**config.mk**
```make
export PLATFORM = ihp-sg13g2
export DESIGN_NAME = fifo_tx_flat
export DESIGN_NICKNAME = d
export VERILOG_FILES = /design/src/rtl/fifo_tx_pkg.sv /design/src/rtl/fifo_tx_if.sv /design/src/rtl/char_fifo.sv /design/src/rtl/fifo_tx.sv /design/src/flat_wrapper.sv
export SDC_FILE = /design/constraint.sdc
export NUM_CORES = 1
export LEC_CHECK = 0
export BUFFER_PORTS_ARGS = -buffer_cell sg13g2_buf_4
export CORE_MARGIN = 24
export CORE_UTILIZATION = 40
export CTS_BUF_LIST = sg13g2_buf_4
export CTS_CLUSTER_SIZE = 7
export DETAILED_ROUTE_END_ITERATION = 8
export GPL_TIMING_DRIVEN = 1
export SLEW_MARGIN = 20
export SYNTH_ARGS = -nofsm -noshare
export SYNTH_HDL_FRONTEND = slang
export SYNTH_SLANG_ARGS = --single-unit
```
**constraint.sdc**
```tcl
create_clock -name clk -period 1.1 [get_ports clk]
set_input_delay 0.11 -clock clk [delete_from_list [all_inputs] [get_ports clk]]
set_output_delay 0.11 -clock clk [all_outputs]
set_load 0.01 [all_outputs]
```
**src/rtl/fifo_tx_pkg.sv**
```systemverilog
// Shared types and constants for the buffered USB FIFO transmit stage.
package fifo_tx_pkg;

    // Write-cycle sequencer states.
    typedef enum logic [1:0] {
        ST_IDLE   = 2'b00,
        ST_SETUP  = 2'b01,
        ST_STROBE = 2'b10,
        ST_HOLD   = 2'b11
    } wr_state_e;

    localparam logic [6:0] ASCII_CR = 7'h0D;
    localparam logic [6:0] ASCII_LF = 7'h0A;

endpackage

```
**src/rtl/fifo_tx_if.sv**
```systemverilog
// Bundle of the PIA character side and the FT245 write side of fifo_tx.
interface fifo_tx_if #(
    parameter int unsigned DEPTH = 8
);
    logic                   char_valid;
    logic [6:0]             char_data;
    logic                   char_ready;
    logic                   fifo_txe;
    logic                   fifo_wr;
    logic [7:0]             fifo_dout;
    logic                   fifo_oe;
    logic [$clog2(DEPTH):0] count;

    // Driver of characters and of TXE# (PIA model / board).
    modport master (
        output char_valid, char_data, fifo_txe,
        input  char_ready, fifo_wr, fifo_dout, fifo_oe, count
    );

    // The transmit stage itself.
    modport slave (
        input  char_valid, char_data, fifo_txe,
        output char_ready, fifo_wr, fifo_dout, fifo_oe, count
    );
endinterface

```
**src/rtl/char_fifo.sv**
```systemverilog
// Synchronous circular buffer; push and pop on the same edge are both honoured.
module char_fifo #(
    parameter int unsigned DEPTH = 8,
    parameter int unsigned WIDTH = 8
) (
    input  logic                   clk,
    input  logic                   reset,
    input  logic                   push,
    input  logic [WIDTH-1:0]       push_data,
    input  logic                   pop,
    output logic [WIDTH-1:0]       head,
    output logic [$clog2(DEPTH):0] count
);
    localparam int unsigned     PtrW = $clog2(DEPTH);
    localparam logic [PtrW:0]   Full = (PtrW + 1)'(DEPTH);

    logic [WIDTH-1:0] mem_q [DEPTH];
    logic [PtrW-1:0]  rd_ptr_q;
    logic [PtrW-1:0]  wr_ptr_q;
    logic [PtrW:0]    count_q;
    logic             do_push;
    logic             do_pop;

    assign do_pop  = pop && (count_q != '0);
    // A push into a full buffer is only legal when the head leaves on the same edge.
    assign do_push = push && ((count_q < Full) || do_pop);
    assign head    = mem_q[rd_ptr_q];
    assign count   = count_q;

    // Storage array; contents need no reset since the pointers define validity.
    always_ff @(posedge clk) begin
        if (do_push) begin
            mem_q[wr_ptr_q] <= push_data;
        end
    end

    // Pointers wrap naturally because DEPTH is a power of two.
    always_ff @(posedge clk) begin
        if (reset) begin
            rd_ptr_q <= '0;
            wr_ptr_q <= '0;
            count_q  <= '0;
        end else begin
            if (do_push) wr_ptr_q <= wr_ptr_q + 1'b1;
            if (do_pop)  rd_ptr_q <= rd_ptr_q + 1'b1;
            unique case ({do_push, do_pop})
                2'b10:   count_q <= count_q + 1'b1;
                2'b01:   count_q <= count_q - 1'b1;
                default: count_q <= count_q;
            endcase
        end
    end
endmodule

```
**src/rtl/fifo_tx.sv**
```systemverilog
// PIA display to FT245 transmit stage: buffering, CR->CRLF expansion and WR# sequencing.
module fifo_tx
    import fifo_tx_pkg::*;
#(
    parameter int unsigned DEPTH    = 8,
    parameter int unsigned WR_SETUP = 1,
    parameter int unsigned WR_PULSE = 2,
    parameter bit          CRLF     = 1'b1
) (
    input logic      clk,
    input logic      reset,
    fifo_tx_if.slave bus
);
    localparam int unsigned     CntW      = $clog2(DEPTH) + 1;
    localparam logic [CntW-1:0] Full      = CntW'(DEPTH);
    localparam int unsigned     TimMax    = (WR_SETUP > WR_PULSE) ? WR_SETUP : WR_PULSE;
    localparam int unsigned     TimW      = (TimMax > 1) ? $clog2(TimMax) : 1;
    localparam logic [TimW-1:0] SetupLoad = TimW'(WR_SETUP - 1);
    localparam logic [TimW-1:0] PulseLoad = TimW'(WR_PULSE - 1);

    wr_state_e       state_q;
    logic [TimW-1:0] timer_q;
    logic            pending_lf_q;
    logic            wr_q;
    logic            oe_q;
    logic [7:0]      dout_q;

    logic [CntW-1:0] count;
    logic [7:0]      head;
    logic [7:0]      push_data;
    logic            space;
    logic            ready;
    logic            char_push;
    logic            lf_push;
    logic            push;
    logic            pop;

    assign space     = count < Full;
    assign ready     = !pending_lf_q && space;
    assign char_push = bus.char_valid && ready;
    // The pending LF has priority; input is blocked while it waits, so the two never collide.
    assign lf_push   = pending_lf_q && space;
    assign push      = char_push || lf_push;
    assign push_data = lf_push ? {1'b0, ASCII_LF} : {1'b0, bus.char_data};
    assign pop       = (state_q == ST_STROBE) && (timer_q == '0);

    assign bus.char_ready = ready;
    assign bus.fifo_wr    = wr_q;
    assign bus.fifo_oe    = oe_q;
    assign bus.fifo_dout  = dout_q;
    assign bus.count      = count;

    char_fifo #(
        .DEPTH (DEPTH),
        .WIDTH (8)
    ) u_char_fifo (
        .clk       (clk),
        .reset     (reset),
        .push      (push),
        .push_data (push_data),
        .pop       (pop),
        .head      (head),
        .count     (count)
    );

    // Arm the LF insertion after an accepted CR; clear once the LF is enqueued.
    always_ff @(posedge clk) begin
        if (reset) begin
            pending_lf_q <= 1'b0;
        end else if (lf_push) begin
            pending_lf_q <= 1'b0;
        end else if (CRLF && char_push && (bus.char_data == ASCII_CR)) begin
            pending_lf_q <= 1'b1;
        end
    end

    // Write-cycle sequencer: setup, WR# strobe, hold; TXE# only matters in IDLE.
    always_ff @(posedge clk) begin
        if (reset) begin
            state_q <= ST_IDLE;
            timer_q <= '0;
            wr_q    <= 1'b1;
            oe_q    <= 1'b0;
            dout_q  <= 8'h00;
        end else begin
            unique case (state_q)
                ST_IDLE: begin
                    if ((count != '0) && !bus.fifo_txe) begin
                        dout_q  <= head;
                        oe_q    <= 1'b1;
                        timer_q <= SetupLoad;
                        state_q <= ST_SETUP;
                    end
                end
                ST_SETUP: begin
                    if (timer_q == '0) begin
                        wr_q    <= 1'b0;
                        timer_q <= PulseLoad;
                        state_q <= ST_STROBE;
                    end else begin
                        timer_q <= timer_q - 1'b1;
                    end
                end
                ST_STROBE: begin
                    if (timer_q == '0) begin
                        wr_q    <= 1'b1;
                        state_q <= ST_HOLD;
                    end else begin
                        timer_q <= timer_q - 1'b1;
                    end
                end
                ST_HOLD: begin
                    oe_q    <= 1'b0;
                    state_q <= ST_IDLE;
                end
                default: state_q <= ST_IDLE;
            endcase
        end
    end
endmodule
```
**src/flat_wrapper.sv**
```systemverilog
// flat-port wrapper written by rule: the top's interface ports become plain ports
module fifo_tx_flat import fifo_tx_pkg::*;
#(
    parameter int unsigned DEPTH    = 8,
    parameter int unsigned WR_SETUP = 1,
    parameter int unsigned WR_PULSE = 2,
    parameter bit          CRLF     = 1'b1
)
  (clk, reset, bus_char_valid, bus_char_data, bus_fifo_txe, bus_char_ready, bus_fifo_wr, bus_fifo_dout, bus_fifo_oe, bus_count);
  fifo_tx_if #(.DEPTH(DEPTH)) bus_i ();
  input logic clk;
  input logic reset;
  input wire logic [$bits(bus_i.char_valid)-1:0] bus_char_valid;
  input wire logic [$bits(bus_i.char_data)-1:0] bus_char_data;
  input wire logic [$bits(bus_i.fifo_txe)-1:0] bus_fifo_txe;
  output wire logic [$bits(bus_i.char_ready)-1:0] bus_char_ready;
  output wire logic [$bits(bus_i.fifo_wr)-1:0] bus_fifo_wr;
  output wire logic [$bits(bus_i.fifo_dout)-1:0] bus_fifo_dout;
  output wire logic [$bits(bus_i.fifo_oe)-1:0] bus_fifo_oe;
  output wire logic [$bits(bus_i.count)-1:0] bus_count;
  assign bus_i.char_valid = bus_char_valid;
  assign bus_i.char_data = bus_char_data;
  assign bus_i.fifo_txe = bus_fifo_txe;
  assign bus_char_ready = bus_i.char_ready;
  assign bus_fifo_wr = bus_i.fifo_wr;
  assign bus_fifo_dout = bus_i.fifo_dout;
  assign bus_fifo_oe = bus_i.fifo_oe;
  assign bus_count = bus_i.count;
  fifo_tx #(.DEPTH(DEPTH), .WR_SETUP(WR_SETUP), .WR_PULSE(WR_PULSE), .CRLF(CRLF)) u_core (.clk(clk), .reset(reset), .bus(bus_i));
endmodule
```
==> Word-level counts from Yosys, hierarchy flattened <==
Memory sizes are Yosys's and may differ from the RTL's. A register that Yosys moved wholly into a read port is not among the register bits.
Index checks and enable logic that the tools add are counted.
{ "totals": {"mem_count": 1, "regBits": 24, "out_inout_bits": 15, "in_bits": 11, "wordCells": 67, "ramBits": 56} }
{ "classes": {"add_sub_neg": 5, "bitwise": 1, "n_mux": 17, "order_cmp": 1, "eq_ne": 9, "reduce_logical": 24} }
{ "mem_list": {"columns": ["name", "depth", "word_bits", "read_ports", "rd_clocked_by_memory_dff", "write_ports", "line", "rtl"], "rows": [
  ["u_core.u_char_fifo.mem_q", 8, 7, 1, 1, 1, "char_fifo.sv:17", "logic [WIDTH-1:0] mem_q [DEPTH];"]
]} }
{ "ops": {"columns": ["op", "count"], "rows": [
  ["logical AND 1 bit", 8],
  ["2-to-1 mux 1 bit", 8],
  ["case mux 2 bit (4 select lines)", 1],
  ["case mux 4 bit (2 select lines)", 1],
  ["equality test 7 x 4 -> 1 bit (second input constant)", 1],
  ["2-to-1 mux 7 bit", 1],
  ["adder 3 x 1 -> 3 bit (second input constant)", 2],
  ["equality test 2 bit (second input constant)", 3],
  ["2-to-1 mux 2 bit", 3],
  ["AND reduction 2 bit", 3],
  ["AND reduction 3 bit", 2],
  ["nonzero test 2 bit", 3],
  ["adder 4 x 1 -> 4 bit (second input constant)", 1],
  ["equality test 2 x 1 -> 1 bit (second input constant)", 2],
  ["< comparator 4 bit (second input constant)", 1],
  ["!= test 2 bit (second input constant)", 2],
  ["case mux 1 bit (2 select lines)", 2],
  ["nonzero test 4 bit", 1],
  ["subtractor 4 x 1 -> 4 bit (second input constant)", 1],
  ["case mux 1 bit (3 select lines)", 1],
  ["nonzero test 3 bit", 1],
  ["zero test 1 bit", 2],
  ["zero test 2 bit", 1],
  ["logical OR 1 bit", 2],
  ["4 further kinds", 4]
]} }

==> Longest topological paths before layout <==
Gate-level depths: netlist of run 1.
{ "depth": {"depth_word": 7, "ltp_mapped": 6, "depth_no_buf": 4} }

==> Hierarchy <==
Synthesis of run 1 repeated with hierarchy kept, for this count alone.
{ "hier_totals": {"hier_cells": 328, "area_unflattened_um2": 7923.4} }
{ "by_module_without_submodules": {"columns": ["module", "n_inst", "area_per_inst_um2", "cells_per_inst", "seq_area_each_um2"], "rows": [
  ["char_fifo", 1, 6500.9, 244, 3772.1],
  ["fifo_tx", 1, 1422.5, 84, 685.8]
]} }

==> Least setup slack after synthesis of run 1 <==
OpenSTA, ideal clock, no wires.
{ "synth_path": {"path_type": "reg-to-reg", "from": "reg u_core.pending_lf_q", "to": "mem u_core.u_char_fifo.mem_q[4][4] in the netlist's numbering", "t_required_ps": 977, "stages_incl_launch_ff": 6, "setup_time_ps": 123, "period_less_slack_ps": 1086, "path_buffers": 1, "slack_ps": 14, "arrival_ps": 963, "cell_sequence": "dfrbpq_1 > or2_2 > nand2_2 > buf_8 > nor4_2 > mux2_1"} }
{ "synth_via": {"elab_chain_cells": 7, "elab_cells_between_ends": 9, "cone_classes": "mux (3); reduce/logical (6)"} }
{ "synth_lines": {"columns": ["item", "line", "rtl"], "rows": [
  ["start: declaration", "fifo_tx.sv:23", "logic pending_lf_q;"],
  ["start signal: assignment", "fifo_tx.sv:69", "pending_lf_q <= 1'b0;"],
  ["start signal: assignment", "fifo_tx.sv:71", "pending_lf_q <= 1'b0;"],
  ["start signal: assignment", "fifo_tx.sv:73", "pending_lf_q <= 1'b1;"],
  ["zero test 1 bit", "fifo_tx.sv:39", "assign ready = !pending_lf_q && space;"],
  ["logical AND 1 bit", "fifo_tx.sv:39", null],
  ["logical AND 1 bit", "fifo_tx.sv:40", "assign char_push = bus.char_valid && ready;"],
  ["logical OR 1 bit", "fifo_tx.sv:43", "assign push = char_push || lf_push;"],
  ["logical AND 1 bit", "char_fifo.sv:26", "assign do_push = push && ((count_q < Full) || do_pop);"],
  ["2-to-1 mux 1 bit", "char_fifo.sv:32", "if (do_push) begin"],
  ["2-to-1 mux 1 bit (implied by the code)", "char_fifo.sv:33", "mem_q[wr_ptr_q] <= push_data;"],
  ["end: declaration", "char_fifo.sv:17", null]
]} }
Several ways; a longest one is shown, not always the timed one.

==> Worst setup path after layout of run 1 <==
{ "layout_path": {"from": "reg u_core.pending_lf_q", "to": "mem u_core.u_char_fifo.mem_q[1][0] in the netlist's numbering"} }
The elaborated chain is that of the path after synthesis.

==> reports/qor.yml, run 1 <==
status: "finished with violations"
violations: "max-fanout violations"
layout_common_cells: "tiehi (79), dfrbpq_1 (76), mux2_1 (67)"
fin_tns_setup_ns: 0
startpoint_type: "flip-flop"
taps: 0
power.total_mw: 6.75
core_area_um2: 17000
antenna_found_initial: 0
io_pins: 26
worstSkewPairLatency_ns: 0.28
dp_hpwl_um: 8270
placed_area_um2: 8080
drtAntennaViolNets: 0
fp.dieW_um: 180
period_minus_slack_ns: 1.06
layout-drive-gt1-share_pct: 18.3
endpoint_kind: "flip-flop"
grt_pass1_vias: 2734
die_h_um: 180
cts_buffers: 17
slew_headroom_pct: 90.0
finalCritPeriodShare_pct: 96.4
synth.ff_latch_count: 79
setup_viol: 0
arrival_ns: 1.22
port_buffers: 24
placementRows: 34
worst-endpoint-required_ns: 1.26
drt_iter0_markers: 88
drtPass1Iterations: 4
grt_pass1_wl_um: 18300
synth_area_um2: 7010
maxCapViolations: 0
synthCells: 296
synth_cell_type_count: 37
fmaxAchievable_mhz: 943
pwr-share-clk_pct: 17.5
final_hold_viol_count: 0
final_common_cell: "tiehi"
path_max_fanout: 7
whs_ns: 0.0196
combPwrFrac_pct: 13.4
power_density_nw_per_um2: 798
fin_skew_ns: 0.00419
drv_fanout: 1
ir_worst_vdd_mv: 7.39
p_sw_share_pct: 16.7
vias: 2432
route.detailed.drc: 0
grt_usage_pct: 4.93
p_leak_nw: 579
switchingPower_mw: 1.13
yosysSeqAreaShare_pct: 55.2
seq_power_share_pct: 69.2
final_cell_area_um2: 8460
nets: 450
tightest_slew_ns: 0.250
hold_path_class: "input pin to flip-flop"
n_antenna_cell: 0
grt_max_degree: 17
cts_root_buf: "buf_4"
worst_r2r_path_depth: 6
min_path_cells: 3
wl_per_cell_um: 25.9
clkTransAtPathRegs_ns: 0.04
htree_levels: 4
gp_congestion: 0.472
finalMaxSlewViolations: 0
cts_tree: "done"
cts_max_path_buffers: 2
power.internal_mw: 5.62
ys_warn_count: 2
path_class: "flip-flop to flip-flop"
die_area_um2: 32600
area.growth.synth_to_final_pct: 20.6
fill_cells: 952
start_util_pct: 41.3
wirelength_um: 11300
synthFlopType: "dfrbpq_1"
avgSynthCellArea_um2: 23.7
grt_overflow: 0
vias_per_cell: 5.55
cts_num_sinks: 79
[layer usage]
| metal | global-route usage [%] | up-vias | routed length, um |
|---|---|---|---|
| Metal1 | - | 1344 | - |
| Metal4 | 0 | 0 | 58 |
| Metal3 | 8.39 | 15 | 5420 |
| Metal2 | 11.7 | 1073 | 5870 |
| Metal5 | 0 | - | 0 |
[Yosys cell counts (all sizes together) (2+ instances only)]
cell	number	share of area, %
nor4	9	2.3
inv	10	0.88
a221oi	2	0.41
nand2b	7	0.91
or2	4	0.54
nor2	14	1.6
a21oi	11	1.4
nand2	8	0.88
and2	11	1.4
nor3	5	0.85
buf	21	3.4
dfrbpq	79	55
mux2	67	17
xnor2	3	0.62
mux4	14	7.6
nand3	5	0.65
nor2b	3	0.39
a21o	8	1.4
nand4	3	0.47
o21ai	5	0.65
[worst max-delay path, stage by stage (launching register included)]
cell	delay, ns
dfrbpq_2	0.20
or2_2	0.10
nand2_2	0.10
buf_1	0.10
nor4_2	0.14
buf_8	0.14
mux2_1	0.16
[path summary, 6_finish.rpt]
kind                      startpoint                             end  slack (ns)
max              u_core.pending_lf_q  u_core.u_char_fifo.mem_q[1][0]        0.04
min                   bus_char_valid             u_core.pending_lf_q        0.02
max reg2reg      u_core.pending_lf_q  u_core.u_char_fifo.mem_q[1][0]        0.04
min reg2reg  u_core.bus.fifo_dout[2]         u_core.bus.fifo_dout[2]        0.31
[power by group through the flow]
stage               combinational [mW]  sequential (mW)  clock (mW)
finish                           0.902             4.67        1.18
global route                      1.00             4.71        1.32
CTS                              0.892             4.68        1.22
detailed placement               0.875             4.72           0
global placement                 0.863             4.71           0
floorplan                        0.672             4.67           0
[sequential cells by signal (all words and copies together) (netlist names)]
name                         cells
u_core.bus.fifo_wr               1
u_core.bus.fifo_dout             7
u_core.u_char_fifo.count         4
u_core.pending_lf_q              1
u_core.bus.fifo_oe               1
u_core.timer_q                   1
u_core.u_char_fifo.rd_ptr_q      3
u_core.u_char_fifo.wr_ptr_q      3
u_core.u_char_fifo.mem_q        56
u_core.state_q                   2
[metrics by stage]
step	setup slack (ns)	cells	utilization (%)
floorplan	0.0143	374	-
global route	-0.0157	438	49.9
detailed placement	-0.00931	409	47.6
global placement	0.0220	409	47.6
CTS	0.0218	429	49.3
finish	0.0399	438	49.9
[kinds of logic after synthesis]
group / Yosys count / synth area share, %
AND/OR/NAND/NOR: 73 / 10.7
AO/OA/AOI/OAI: 27 / 4.09
buffers and inverters: 31 / 4.24
other: 2 / 0.207
multiplexers: 81 / 24.9
XOR/XNOR: 3 / 0.621
flip-flops: 79 / 55.2
[repair_timing]
item	CTS	global route
pin swaps	1	5
setup buffers	2	8
hold buffers	0	1
setup endpoints to repair	1	62
hold endpoints to repair	0	1
gates resized for setup	1	6
[final cells by class]
type / count / area, um^2 / share of cell area [%]
clock buffer: 17 / 247 / 2.92
clock inverter: 1 / 5.44 / 0.0644
inverter: 10 / 61.7 / 0.729
multi-input combinational: 184 / 2850 / 33.7
sequential: 79 / 3880 / 45.8
tie: 80 / 581 / 6.86
timing repair buffer: 67 / 838 / 9.91
Power figures use the tool's default switching activity.
==> inputs of run 2 (changes only) <==
SYNTH_HIERARCHICAL = 1   (was unset)
==> reports/qor.yml, run 2 <==
cts_root_buf: "buf_4"  # unchanged
n_antenna_cell: 0  # unchanged
largest-register: "u_core/u_char_fifo/mem_q"  # was u_core.u_char_fifo.mem_q
largest_reg_flops: 64  # was 56
violations: "max-fanout violations, negative setup slack"  # was max-fanout violations
path_class: "flip-flop to flip-flop"  # unchanged
grt_overflow: 0  # unchanged
cts_max_path_buffers: 2  # unchanged
clkTransAtPathRegs_ns: 0.05  # was 0.04 ns
dp_hpwl_um: 9540  # was 8270 um
netlist_top_cells_count: "dfrbpq_1 (91), mux2_1 (81), nor2b_1 (21)"  # was dfrbpq_1 (79), mux2_1 (67), mux4_1 (14)
die_h_um: 189  # was 180 um
yosysSeqAreaShare_pct: 56.3  # was 55.2%
final_cell_area_um2: 9880  # was 8460 um^2
final.setup.worst_slack_ns: -0.00984  # was 0.0399 ns
core_area_um2: 19100  # was 17000 um^2
area.growth.synth_to_final_pct: 24.7  # was 20.6%
cts_buffers: 17  # unchanged
tightest_slew_ns: 0.193  # was 0.250 ns
rsz0062_at_grt: "true"
fp.dieW_um: 189  # was 180 um
synthFlopType: "dfrbpq_1"  # unchanged
finalCritPeriodShare_pct: 101  # was 96.4%
grt_usage_pct: 5.00  # was 4.93%
hold_path_class: "input pin to flip-flop"  # unchanged
startpoint_type: "flip-flop"  # unchanged
cp_slowest_cell: "dfrbpq_2"  # unchanged
grt_max_degree: 17  # unchanged
drv_fanout: 1  # unchanged
yosys.area.top_type: "dfrbpq_1"  # unchanged
status: "finished with violations"  # unchanged
slew_headroom_pct: 92.3  # was 90.0%
p_leak_nw: 636  # was 579 nW
layout-drive-gt1-share_pct: 17.7  # was 18.3%
ys_top_cells_by_area: "dfrbpq_1 (56%), mux2_1 (19%), mux4_1 (7.7%)"  # was dfrbpq_1 (55%), mux2_1 (17%), mux4_1 (7.6%)
critPathTopFamily: "simple AND/OR/NAND/NOR gates"  # unchanged
arrival_ns: 1.29  # was 1.22 ns
vias_per_cell: 5.43  # was 5.55
place_inst: 485  # was 409
finalMaxSlewViolations: 0  # unchanged
layout_common_cells: "tiehi (91), dfrbpq_1 (87), mux2_1 (81)"  # was tiehi (79), dfrbpq_1 (76), mux2_1 (67)
die_area_um2: 35600  # was 32600 um^2
fin_tns_setup_ns: -0.0252  # was 0 ns
taps: 0  # unchanged
worst-endpoint-required_ns: 1.28  # was 1.26 ns
max_stage_delay_ns: 0.19  # was 0.20 ns
wl_per_cell_um: 24.2  # was 25.9 um
path_max_fanout: 8  # was 7
whs_ns: 0.0555  # was 0.0196 ns
cp_num_buf_inv: 2  # unchanged
io_pins: 26  # unchanged
htree_levels: 4  # unchanged
instances_no_fill: 521  # was 438
cts_tree: "done"  # unchanged
worstSkewPairLatency_ns: 0.30  # was 0.28 ns
drtPass1Iterations: 4  # unchanged
endpoint_kind: "flip-flop"  # unchanged
power_density_nw_per_um2: 761  # was 798 nW/um^2
synth_area_um2: 7920  # was 7010 um^2
setup_viol: 9  # was 0
maxCapViolations: 0  # unchanged
ir_worst_vdd_mv: 8.14  # was 7.39 mV
fin_skew_ns: 0.0107  # was 0.00419 ns
drtAntennaViolNets: 0  # unchanged
synth_top_area_share_pct: 56.3  # was 55.2%
fmaxAchievable_mhz: 901  # was 943 MHz
pre_cts_slack_ns: -0.0197  # was -0.00931 ns
gp_congestion: 0.477  # was 0.472
drt_iter0_markers: 161  # was 88
grt_pass1_wl_um: 20200  # was 18300 um
avgSynthCellArea_um2: 24.2  # was 23.7 um^2
final_common_cell: "tiehi"  # unchanged
yosysMostFrequentCell: "dfrbpq_1"  # unchanged
synth_cell_type_count: 35  # was 37
grt_pass1_vias: 3083  # was 2734
route.detailed.drc: 0  # unchanged
wirelength_um: 12600  # was 11300 um
crit_chain: "nand2b_1 > nor2_2 > nand2b_2 > nand2b_2 > buf_2 > nor2_2 > buf_8 > mux2_1"  # was or2_2 > nand2_2 > buf_1 > nor4_2 > buf_8 > mux2_1
vias: 2827  # was 2432
synth.ff_latch_count: 91  # was 79
placed_area_um2: 9450  # was 8080 um^2
nets: 520  # was 450
antenna_found_initial: 0  # unchanged
cts_num_sinks: 91  # was 79
period_minus_slack_ns: 1.11  # was 1.06 ns
ys_warn_count: 5  # was 2
start_util_pct: 41.4  # was 41.3%
placementRows: 36  # was 34
final_hold_viol_count: 0  # unchanged
synthCells: 328  # was 296
port_buffers: 25  # was 24
==> run 2: worst paths after layout <==
check                          start                              to  slack [ns]  cells past startpoint
setup / recovery   u_core/state_q[0]  u_core/u_char_fifo/mem_q[6][2]       -0.01                      8
hold reg to reg   u_core/bus.fifo_oe              u_core/bus.fifo_oe        0.30                      2
setup reg to reg   u_core/state_q[0]  u_core/u_char_fifo/mem_q[6][2]       -0.01                      8
hold / removal      bus_char_data[1]             u_core/pending_lf_q        0.06                      3
==> run 2: per-layer routing <==
| layer | routed length [um] | vias up | global-route usage [%] |
|---|---|---|---|
| Metal4 | 181 | 0 | 0 |
| Metal5 | 0 | - | 0 |
| Metal1 | - | 1547 | - |
| Metal3 | 5640 | 17 | 8.14 |
| Metal2 | 6770 | 1263 | 12.3 |
==> run 2: repair_timing <==
action | CTS | global route
gates resized for setup | 8 | 6
pin swaps | 2 | 2
setup buffers | 1 | 3
hold buffers | 1 | 1
hold endpoints to repair | 1 | 1
setup endpoints to repair | 47 | 60
==> run 2: power breakdown <==
part | internal [mW] | switching [mW]
Combinational | 0.578 | 0.299
Sequential | 5.12 | 0.168
Clock | 0.603 | 0.754
==> run 2: worst min-delay path, cell delays in order <==
cell	delay, ns
buf_4	0.07
or4_1	0.08
o21ai_1	0.06
==> run 2: cells by family (layout without fill, tap and decap cells) <==
group	Yosys count	in the layout	share of synthesized area, %
buffers and inverters	18	115	1.99
AO/OA/AOI/OAI	21	21	2.61
AND/OR/NAND/NOR	92	92	11.5
flip-flops	91	91	56.3
XOR/XNOR	6	6	1.10
other	3	99	0.275
multiplexers	97	97	26.2
==> run 2: per-stage QoR <==
stage,total power [mW],util [%]
floorplan,5.96,-
global route,7.83,51.6
global placement,6.20,49.4
CTS,7.58,51.3
finish,7.52,51.6
detailed placement,6.22,49.4
==> run 2: cell type report <==
| type | count | area, um^2 |
|---|---|---|
| timing repair buffer | 79 | 1050 |
| clock buffer | 17 | 247 |
| multi-input combinational | 216 | 3300 |
| fill | 1051 | 9260 |
| inverter | 5 | 27.2 |
| sequential | 91 | 4470 |
| clock inverter | 14 | 76.2 |
| tie | 99 | 719 |
==> inputs of run 3 (changes only) <==
BUFFER_PORTS_ARGS = unset   (was -buffer_cell sg13g2_buf_4)
CORE_UTILIZATION = 30   (was 40)
DONT_BUFFER_PORTS = 1   (was unset)
==> reports/qor.yml, run 3 (same netlist as run 2, synthesis figures left out) <==
violations: "max-fanout violations, negative setup slack"  # unchanged
status: "finished with violations"  # unchanged
largest_reg_flops: 64  # unchanged
taps: 0  # unchanged
area.growth.synth_to_final_pct: 22.6  # was 24.7%
setup_viol: 1  # was 9
die_h_um: 211  # was 189 um
vias_per_cell: 5.59  # was 5.43
grt_pass1_wl_um: 20900  # was 20200 um
clkTransAtPathRegs_ns: 0.05  # about the same
drv_fanout: 2  # was 1
route.detailed.drc: 0  # unchanged
grtUsagemetal2_pct: 10.1  # was 12.3%
ir_worst_vdd_mv: 20.6  # was 8.14 mV
startpoint_type: "flip-flop"  # unchanged
path_class: "flip-flop to flip-flop"  # unchanged
reg2reg_setup_slack_ns: -0.004  # was -0.01 ns
path_max_fanout: 6  # was 8
grt_use_metal3_pct: 6.92  # was 8.14%
io_pins: 26  # unchanged
fp.dieW_um: 211  # was 189 um
utilization_pct: 37.7  # was 51.6%
use_metal4_pct: 0  # unchanged
endpoint_kind: "flip-flop"  # unchanged
worst-endpoint-required_ns: 1.26  # was 1.28 ns
antenna_found_initial: 0  # unchanged
fin_skew_ns: 0.00745  # was 0.0107 ns
nets: 501  # was 520
worstSkewPairLatency_ns: 0.29  # was 0.30 ns
largest-register: "u_core/u_char_fifo/mem_q"  # unchanged
worst_r2r_path_depth: 7  # was 8
p_leak_nw: 1060  # was 636 nW
start_util_pct: 30.8  # was 41.4%
port_buffers: 0  # was 25
cts_max_path_buffers: 2  # unchanged
core_area_um2: 25800  # was 19100 um^2
holdCritStartpoint: "bus_char_data[6]"  # was bus_char_data[1]
drt_iter0_markers: 112  # was 161
htree_levels: 4  # unchanged
placementRows: 42  # was 36
hold_path_class: "input pin to flip-flop"  # unchanged
vias: 2811  # was 2827
drtAntennaViolNets: 0  # unchanged
gp_congestion: 0.496  # was 0.477
min_path_cells: 3  # unchanged
wl_per_cell_um: 27.3  # was 24.2 um
grt_max_degree: 32  # was 17
cts_buffers: 17  # unchanged
finalCritPeriodShare_pct: 100  # was 101%
period_minus_slack_ns: 1.10  # was 1.11 ns
drtPass1Iterations: 4  # unchanged
grt.busiest_layer: "Metal2"  # unchanged
wirelength_um: 13700  # was 12600 um
grt_pass1_vias: 3035  # was 3083
finalMaxSlewViolations: 0  # unchanged
cts_tree: "done"  # unchanged
layout_common_cells: "tiehi (91), dfrbpq_1 (86), mux2_1 (81)"  # was tiehi (91), dfrbpq_1 (87), mux2_1 (81)
slew_headroom_pct: 83.9  # was 92.3%
rsz0062_at_grt: "true"  # unchanged
whs_ns: 0.0447  # was 0.0555 ns
r2r-end: "u_core/u_char_fifo/count[2]"  # was u_core/u_char_fifo/mem_q[6][2]
power_density_nw_per_um2: 774  # was 761 nW/um^2
power.total_mw: 7.51  # was 7.52 mW
grt_overflow: 0  # unchanged
n_antenna_cell: 0  # unchanged
r2r-start: "u_core/state_q[0]"  # unchanged
dp_hpwl_um: 9400  # was 9540 um
final_common_cell: "tiehi"  # unchanged
tightest_slew_ns: 0.403  # was 0.193 ns
maxCapViolations: 0  # unchanged
fmaxAchievable_mhz: 906  # was 901 MHz
final_hold_viol_count: 0  # unchanged
cts_root_buf: "buf_4"  # unchanged
cts_num_sinks: 91  # unchanged
pre_cts_slack_ns: -0.0588  # was -0.0197 ns
layout-drive-gt1-share_pct: 16.5  # was 17.7%
final.setup.worst_slack_ns: -0.00372  # was -0.00984 ns
min_to: "u_core/pending_lf_q"  # unchanged
arrival_ns: 1.26  # was 1.29 ns
die_area_um2: 44300  # was 35600 um^2
grt_usage_pct: 4.17  # was 5.00%
fill_cells: 1587  # was 1051
run 3: cell types whose count changed in the layout (fill, tap and decap cells not counted), sizes merged:
cell | before | now
buf | 94 | 66
dlygate4sd3 | 2 | 11
inv | 19 | 20
run 3: stage by stage:
| step | std cells | TNS, ns | instance area (um^2) |
|---|---|---|---|
| after floorplan | 424 | -6.71 | 8650 |
| after global placement | 447 | -0.162 | 8970 |
| after global routing | 503 | -2.53 | 9710 |
| after CTS | 495 | -0.0109 | 9500 |
| final | 503 | -0.00372 | 9710 |
| after detailed placement | 447 | -1.17 | 8970 |
run 3: critical path, stage by stage (launching register included):
cell and delay [ns]:
dfrbpq_2 0.19, nand2b_2 0.11, nor2_2 0.06, buf_1 0.14, nor2b_2 0.20, a22oi_1 0.09
nand2b_1 0.10, a21oi_1 0.08
run 3: layout make-up:
cell class	instances	area, um^2	area share, %
inverter	5	27.2	0.280
timing repair buffer	60	827	8.52
multi-input combinational	216	3340	34.4
tie	99	719	7.40
clock buffer	17	247	2.54
sequential	91	4470	46.0
clock inverter	15	81.6	0.841
run 3: where the power goes:
group / total (mW) / switching [mW] / internal [mW]
sequential: 5.30 / 0.183 / 5.12
combinational: 0.852 / 0.291 / 0.561
clock: 1.36 / 0.750 / 0.606
total: 7.51 / 1.22 / 6.29
run 3: what timing repair did:
action,CTS,global route
endpoints found under the setup margin,59,76
hold buffers,6,5
pin swaps,5,4
setup buffers,10,6
gates resized for setup,5,27
hold endpoints to repair,22,22
run 3: metal layers:
layer,routed length (um),vias up
Metal1,-,1512
Metal2,7390,1250
Metal3,6070,49
Metal4,257,0
Metal5,0,-
run 3: how the worst max path moves through the flow:
stage,startpoint,to,depth (start not counted)
after floorplan,u_core/state_q[0],u_core/u_char_fifo/mem_q[3][1],6
after global routing,u_core/state_q[0],u_core/u_char_fifo/count[2],7
final,u_core/state_q[0],u_core/u_char_fifo/count[2],7
after CTS,u_core/state_q[0],u_core/state_q[0],11
after global placement,u_core/state_q[0],u_core/u_char_fifo/mem_q[3][3],7
after detailed placement,u_core/u_char_fifo/count[3],u_core/u_char_fifo/count[1],6
